### src/rtl/branch_predictor.sv
// Purpose : fetch-stage direct-mapped BTB with 2-bit saturating direction counters.
// Latency : lookup is combinational (zero cycles); updates and flush take effect next cycle.
// Backpr. : none; every update strobe is absorbed in the cycle it is presented.
//
// Ports:
//   clk, rst        clock and asynchronous active-high reset
//   pc_f            fetch PC looked up this cycle
//   pred_taken      redirect fetch to pc_pred
//   pc_pred         predicted target (0 on a miss)
//   bp_flush        invalidate every entry on the next edge; wins over an update
//   upd_*           resolved control-flow outcome from execute
//   perf_hits       lookup-hit count   (built only with BP_PERF_CNT_EN, else 0)
//   perf_mispred    mispredict count   (built only with BP_PERF_CNT_EN, else 0)
//
// Optional feature macro: BP_PERF_CNT_EN
module branch_predictor #(
    parameter int BTB_ENTRIES = 64,
    parameter int TAG_W       = 10
) (
    input  logic        clk,
    input  logic        rst,
    input  logic [31:0] pc_f,
    output logic        pred_taken,
    output logic [31:0] pc_pred,
    input  logic        bp_flush,
    input  logic        upd_valid,
    input  logic [31:0] upd_pc,
    input  logic [31:0] upd_target,
    input  logic        upd_taken,
    input  logic        upd_jump,
    input  logic        upd_mispredict,
    output logic [31:0] perf_hits,
    output logic [31:0] perf_mispred
);

    localparam int IDX_W = $clog2(BTB_ENTRIES);

    logic [BTB_ENTRIES-1:0] valid_q;
    logic [1:0]             ctr_q    [BTB_ENTRIES];
    logic [TAG_W-1:0]       tag_q    [BTB_ENTRIES];
    logic [31:0]            target_q [BTB_ENTRIES];

    logic [IDX_W-1:0] idx_f;
    logic [IDX_W-1:0] idx_u;
    logic [TAG_W-1:0] tag_f;
    logic [TAG_W-1:0] tag_u;
    logic             hit_f;
    logic             hit_u;
    logic             upd_en;

    assign idx_f = pc_f[IDX_W+1:2];
    assign tag_f = pc_f[IDX_W+TAG_W+1:IDX_W+2];
    assign idx_u = upd_pc[IDX_W+1:2];
    assign tag_u = upd_pc[IDX_W+TAG_W+1:IDX_W+2];

    // Lookup reads the registered arrays, so a same-cycle update to the
    // same entry is only seen from the following cycle.
    assign hit_f      = valid_q[idx_f] && (tag_q[idx_f] == tag_f);
    assign pred_taken = hit_f && ctr_q[idx_f][1];
    assign pc_pred    = hit_f ? target_q[idx_f] : 32'h0;

    assign hit_u  = valid_q[idx_u] && (tag_q[idx_u] == tag_u);
    // Tag/target writes are gated with rst as well so a reset landing on an
    // update edge leaves no trace of that update.
    assign upd_en = upd_valid && !bp_flush && !rst;

    // Valid bits and counters: the only array state that needs a reset.
    always_ff @(posedge clk or posedge rst) begin
        if (rst) begin
            valid_q <= '0;
            for (int i = 0; i < BTB_ENTRIES; i++) begin
                ctr_q[i] <= 2'b01;
            end
        end else if (bp_flush) begin
            valid_q <= '0;
        end else if (upd_valid) begin
            if (hit_u) begin
                if (upd_jump) begin
                    ctr_q[idx_u] <= 2'b11;
                end else if (upd_taken) begin
                    if (ctr_q[idx_u] != 2'b11) begin
                        ctr_q[idx_u] <= ctr_q[idx_u] + 2'd1;
                    end
                end else if (ctr_q[idx_u] != 2'b00) begin
                    ctr_q[idx_u] <= ctr_q[idx_u] - 2'd1;
                end
            end else if (upd_taken) begin
                // Only taken outcomes allocate; not-taken misses are ignored.
                valid_q[idx_u] <= 1'b1;
                ctr_q[idx_u]   <= upd_jump ? 2'b11 : 2'b10;
            end
        end
    end

    // Tag and target need no reset: they are masked by valid_q. On a hit the
    // tag rewrite stores the value already present.
    always_ff @(posedge clk) begin
        if (upd_en && upd_taken) begin
            tag_q[idx_u]    <= tag_u;
            target_q[idx_u] <= upd_target;
        end
    end

`ifdef BP_PERF_CNT_EN
    logic [31:0] hits_q;
    logic [31:0] mispred_q;

    always_ff @(posedge clk or posedge rst) begin
        if (rst) begin
            hits_q    <= 32'h0;
            mispred_q <= 32'h0;
        end else begin
            if (hit_f) begin
                hits_q <= hits_q + 32'd1;
            end
            if (upd_valid && upd_mispredict && !bp_flush) begin
                mispred_q <= mispred_q + 32'd1;
            end
        end
    end

    assign perf_hits    = hits_q;
    assign perf_mispred = mispred_q;
`else
    assign perf_hits    = 32'h0;
    assign perf_mispred = 32'h0;
`endif

    // PC offset bits and bits above the tag never take part in a lookup.
    logic unused_ok;
    assign unused_ok = ^{pc_f, upd_pc, upd_mispredict};

endmodule

### config.mk
export PLATFORM = asap7
export DESIGN_NAME = branch_predictor
export DESIGN_NICKNAME = d
export VERILOG_FILES = /design/src/rtl/branch_predictor.sv
export SDC_FILE = /design/constraint.sdc
export NUM_CORES = 2
export LEC_CHECK = 0
export BUFFER_PORTS_ARGS = -buffer_cell BUFx2_ASAP7_75t_R
export CAP_MARGIN = 15
export CORE_MARGIN = 1
export CORE_UTILIZATION = 50
export CORNER = WC
export DETAILED_ROUTE_END_ITERATION = 8
export GPL_TIMING_DRIVEN = 0
export PLACE_DENSITY = 0.8
export SYNTH_ARGS = -nofsm -noshare
export SYNTH_HDL_FRONTEND = slang
export SYNTH_SLANG_ARGS = --single-unit
### constraint.sdc
# times in ps, capacitances in fF
create_clock -name clk -period 4060 [get_ports clk]
set_input_delay 203 -clock clk [delete_from_list [all_inputs] [get_ports clk]]
set_output_delay 203 -clock clk [all_outputs]
set_load 2 [all_outputs]
; ---- Yosys cells after proc, flatten, opt, wreduce, memory -nomap -nowiden
; Memory sizes are Yosys's and may differ from the RTL's.
; Cells that the tools add are included.
; W data, S select, Z words.
[word_totals]
register_bits = 192
memories = 2
mem_bits_rw = 2688
output_inout_bits = 97
[classes]
n_mux = 31
add_sub_neg = 2
n_lt_le_gt_ge = 6
eq_ne = 5
bitwise_logic = 5
n_reduce_logical = 17
[mem_list]
columns = name, depth, word_bits, rd, rd_clocked_by_memory_dff, wr, line_no
row1 = target_q, 64, 32, 1, 0, 1, 41  ; logic [31:0] target_q [BTB_ENTRIES];
row2 = tag_q, 64, 10, 2, 0, 1, 40  ; logic [TAG_W-1:0] tag_q [BTB_ENTRIES];
[op_table]
columns = operator, n
row1 = $mux W128, 6
row2 = $bwmux W128, 3
row3 = $mux W64, 4
row4 = $or A128 B128 Y128, 1
row5 = $or A64 B64 Y64, 1
row6 = $mux W32, 1
row7 = $bmux W2 S6, 2
row8 = $eq A10 B10 Y1, 2
row9 = $ge A7 B7 Y1 const B, 2
row10 = $lt A6 B7 Y1 const B, 2
row11 = $not A6 Y7, 2
row12 = $bmux W1 S6, 2
row13 = $demux W2 S6, 1
row14 = $mux W2, 5
row15 = $logic_and A1 B1 Y1, 8
row16 = $reduce_bool A2 Y1, 4
row17 = $lt A7 B1 Y1 const B, 1
row18 = $demux W1 S6, 1
row19 = $ge A6 B1 Y1 const B, 1
row20 = $mux W1, 6
row21 = $reduce_and A5 Y1, 1
row22 = $ne A2 B2 Y1 const B, 2
row23 = $ne A4 B3 Y1 const B, 1
row24 = $reduce_and A3 Y1, 1
row25 = other kinds (5), 6

; ---- Longest topological paths before layout
[logic_depth]
ltp_word = 10
ltp_mapped = 18
ltp_nobuf = 11

; ---- Least setup slack after synthesis
; OpenSTA, ideal clock, no wires.
[synth_timing]
path_type = input -> output
start = input pc_f[2]
end = output pc_pred[30]
required_ps = 3857.0
n_path_buf = 9
cell_stages = 15
slack_ps = 2974.7
t_arrival_ps = 882.3
cell_sequence = BUFx2 > BUFx2 > BUFx2 > BUFx3 > BUFx3 > BUFx2 > BUFx2 > BUFx2 > OA211x2 > OR3x1 > AO21x1 > OA211x2 > OR3x1 > OA211x2 > BUFx2
[synth_via]
elab_chain_cells = 4
elab_cells_between_ends = 7
[synth_lines]
columns = element, line_no
row1 = start: declaration, 22  ; input logic [31:0] pc_f,
row2 = $mem_v2 Z64 W10 / $bmux W1 S6 (equally long branches), n/a
row3 = $eq A10 B10 Y1 / $mux W1 (equally long branches), 58  ; assign hit_f = valid_q[idx_f] && (tag_q[idx_f] == tag_f);
row4 = $logic_and A1 B1 Y1, 58
row5 = $mux W32 (*), 60  ; assign pc_pred = hit_f ? target_q[idx_f] : 32'h0;
row6 = end: declaration, 24  ; output logic [31:0] pc_pred,
; Every way passes the cells marked *; elsewhere a longest branch is shown, timed or not. The select of a mux whose other input is x is not followed.

; ---- Final worst setup path
[layout_timing]
start = input pc_f[3]
end = output pc_pred[25]
; Same word-level chain as after synthesis.

==> qor.yml <==
status: "complete, no violations"
worstSetupStartpointType: "input pin"
crit_required_ps: 3857
fin_nets: 17336
yosys-top-cells-area: "DFFHQNx1, AO21x1, NOR2x1"
relSlewSlack: 0.0236
synth_ff_type: "DFFHQNx1"
netlist_area_um2: 2090
totalWireLength_mm: 102
clock_sinks: 2880
cts-resized-gates: 0
multi_input_area_um2: 1080
synth_cell_type_count: 54
drv_cap: 0
synth_seq_area_share: 0.409
setup_ws_ps: 2369
grt_start_max_net_pins: 36
antenna_left: 0
place_area_um2: 2130
cp-startpoint: "pc_f[3]"
clockBufferDepth: 4
stdcell_area_um2: 2220
row_count: 239
p_per_area_nw_per_um2: 726
drc: 0
die-area_um2: 4450
routedWlPerCell_um: 5.65
r2r-start: "tag_q[44][5]"
fill_cells: 20378
synth.top_cell.area_share: 0.374
clk_pin_slew_worst_paths_ps: 22
die-width_um: 66.7
diodes: 0
worst-slew-pin-transition_ps: 312
start_util: 0.502
cts_tree: "done"
syn_inst: 16746
numCtsBuffers: 159
rsz0062_at_grt: "no"
io_pins: 200
post-route-period-util: 0.417
area_growth_pct: 6.12
yosys_warnings: 1
setup_tns_ps: 0
fin_crit_ps: 1691
async_flop_share: 0.0667
peakVddDrop_mv: 0.942
p_leak_nw: 28200
postCtsSetupRepairBufs: 0
finalHoldViolations: 0
clock_skew_ps: 19.7
seqCellArea_um2: 857
clockRootBuffer: "BUFx16f"
reg2reg_depth: 13
drt_first_iter_violations: 7067
overflow: 0
vias: 193838
clk_latency_ps: 187
synth_top_area_cell: "DFFHQNx1"
dp_hpwl_mm: 72.7
gp_congestion: 0.824
drive_gt1_frac: 0.256
finalSetupViolCount: 0
criticalPathCategory: "in -> out"
drt-vias-per-instance: 10.7
core_area_um2: 4170
drtPass1Iterations: 9
synth_seq_cells: 2880
place_ws_ps: 2483
die_y_um: 66.7
yosys.cell_count.top_type: "AO21x1"
yosys-top-cells-count: "AO21x1, NOR2x1, DFFHQNx1"
grt_use_total: 0.258
slew_viol_final: 0
cp_max_fo: 10
grt_pass1_vias: 147722
cts_hold_buf: 0
critPathCaptureType: "primary output"
grt_pass1_wl_mm: 127
crit_arrival_ps: 1488
htree_levels: 4
syn_area_per_cell_um2: 0.125
fmax_mhz: 591
io_buffers: 64
hp-class: "in -> async"
layout by cell type (no fill, tap or decap), drive strengths merged, types with 8 or more instances in the layout:
cell	instances
DFFASRHQN	192
XNOR2	14
AO22	9
OR4	58
AO31	8
NOR2	2788
AOI21	169
AO221	28
AND4	33
OA21	184
OR2	119
OA211	763
AND3	217
INV	535
AOI22	8
TIEHI	192
DFFHQN	2688
TIELO	64
AOI211	136
OAI22	105
OA222	16
OA22	86
OR3	407
OAI21	82
BUF	2142
NAND3	15
AO32	30
OA33	8
AO21	4535
NAND2	645
XOR2	8
AND2	1038
OA31	13
layout make-up:
type,count,share of cell area
Tie cell,256,0.00504
Tap cell,719,0.00943
Clock buffer,258,0.0382
Inverter,510,0.0101
Timing Repair Buffer,72,0.00310
Clock inverter,30,0.00192
Multi-Input combinational cell,11542,0.486
Buffer,1812,0.0610
Sequential cell,2880,0.385
layer usage:
layer / vias to the layer above / global-route usage / routed length [um]
M3: 29534 / 0.437 / 39600
M4: 8732 / 0.224 / 25700
M6: 110 / 0.00788 / 2180
M5: 1911 / 0.182 / 12800
M7: - / 0.00126 / 149
M1: 57132 / - / -
M2: 96419 / 0.451 / 21700
logic make-up (layout without fill, tap and decap cells):
kind of cell	after synthesis	in the layout	synth area share
AO/OA/AOI/OAI	6193	6193	0.290
XOR/XNOR	22	22	0.00169
buffers and inverters	2322	2682	0.0755
flip-flops	2880	2880	0.409
other	2	256	0.0000418
AND/OR/NAND/NOR	5327	5327	0.224
metrics by stage:
stage                      util  power, W  cells  hold WS (ps)
final                     0.533   0.00161  18079          50.6
after global routing      0.533   0.00161  18079          47.0
after CTS                 0.533   0.00158  18079          30.4
after detailed placement  0.511  0.000994  17791          84.2
after global placement    0.511  0.000992  17783          83.7
after floorplan               -  0.000930  17000          79.8
worst max-delay path, cell delays in order:
cell     delay, ps
BUFx2           28
INVx1           39
BUFx2           81
BUFx2          113
BUFx2           96
BUFx2          119
BUFx2           94
BUFx2          112
BUFx2          135
BUFx2          124
AO21x1          48
AND3x1          36
OR3x1           46
NAND3x1         27
AND3x1          63
BUFx2           53
flip-flops by register name (all words and copies together), names as in the netlist:
signal,count
ctr_q,128
tag_q,640
target_q,2048
valid_q,64
worst paths after layout:
kind	endpoint	slack [ps]
max in group asynchronous	ctr_q[110]	3811
worst min register to register	ctr_q[50]	84
worst max register to register	ctr_q[111]	3205
worst min-delay path	valid_q[56]	51
min in group clk	target_q[63][23]	83
worst max-delay path	pc_pred[25]	2369
power breakdown:
part	leakage (nW)	switching (W)	total [W]	internal, W
Combinational	16800	0.000137	0.000252	0.0000979
Sequential	9500	0.0000262	0.000738	0.000702
Clock	1930	0.000254	0.000624	0.000368
Total	28200	0.000417	0.00161	0.00117
(Power assumes the default switching activity.)
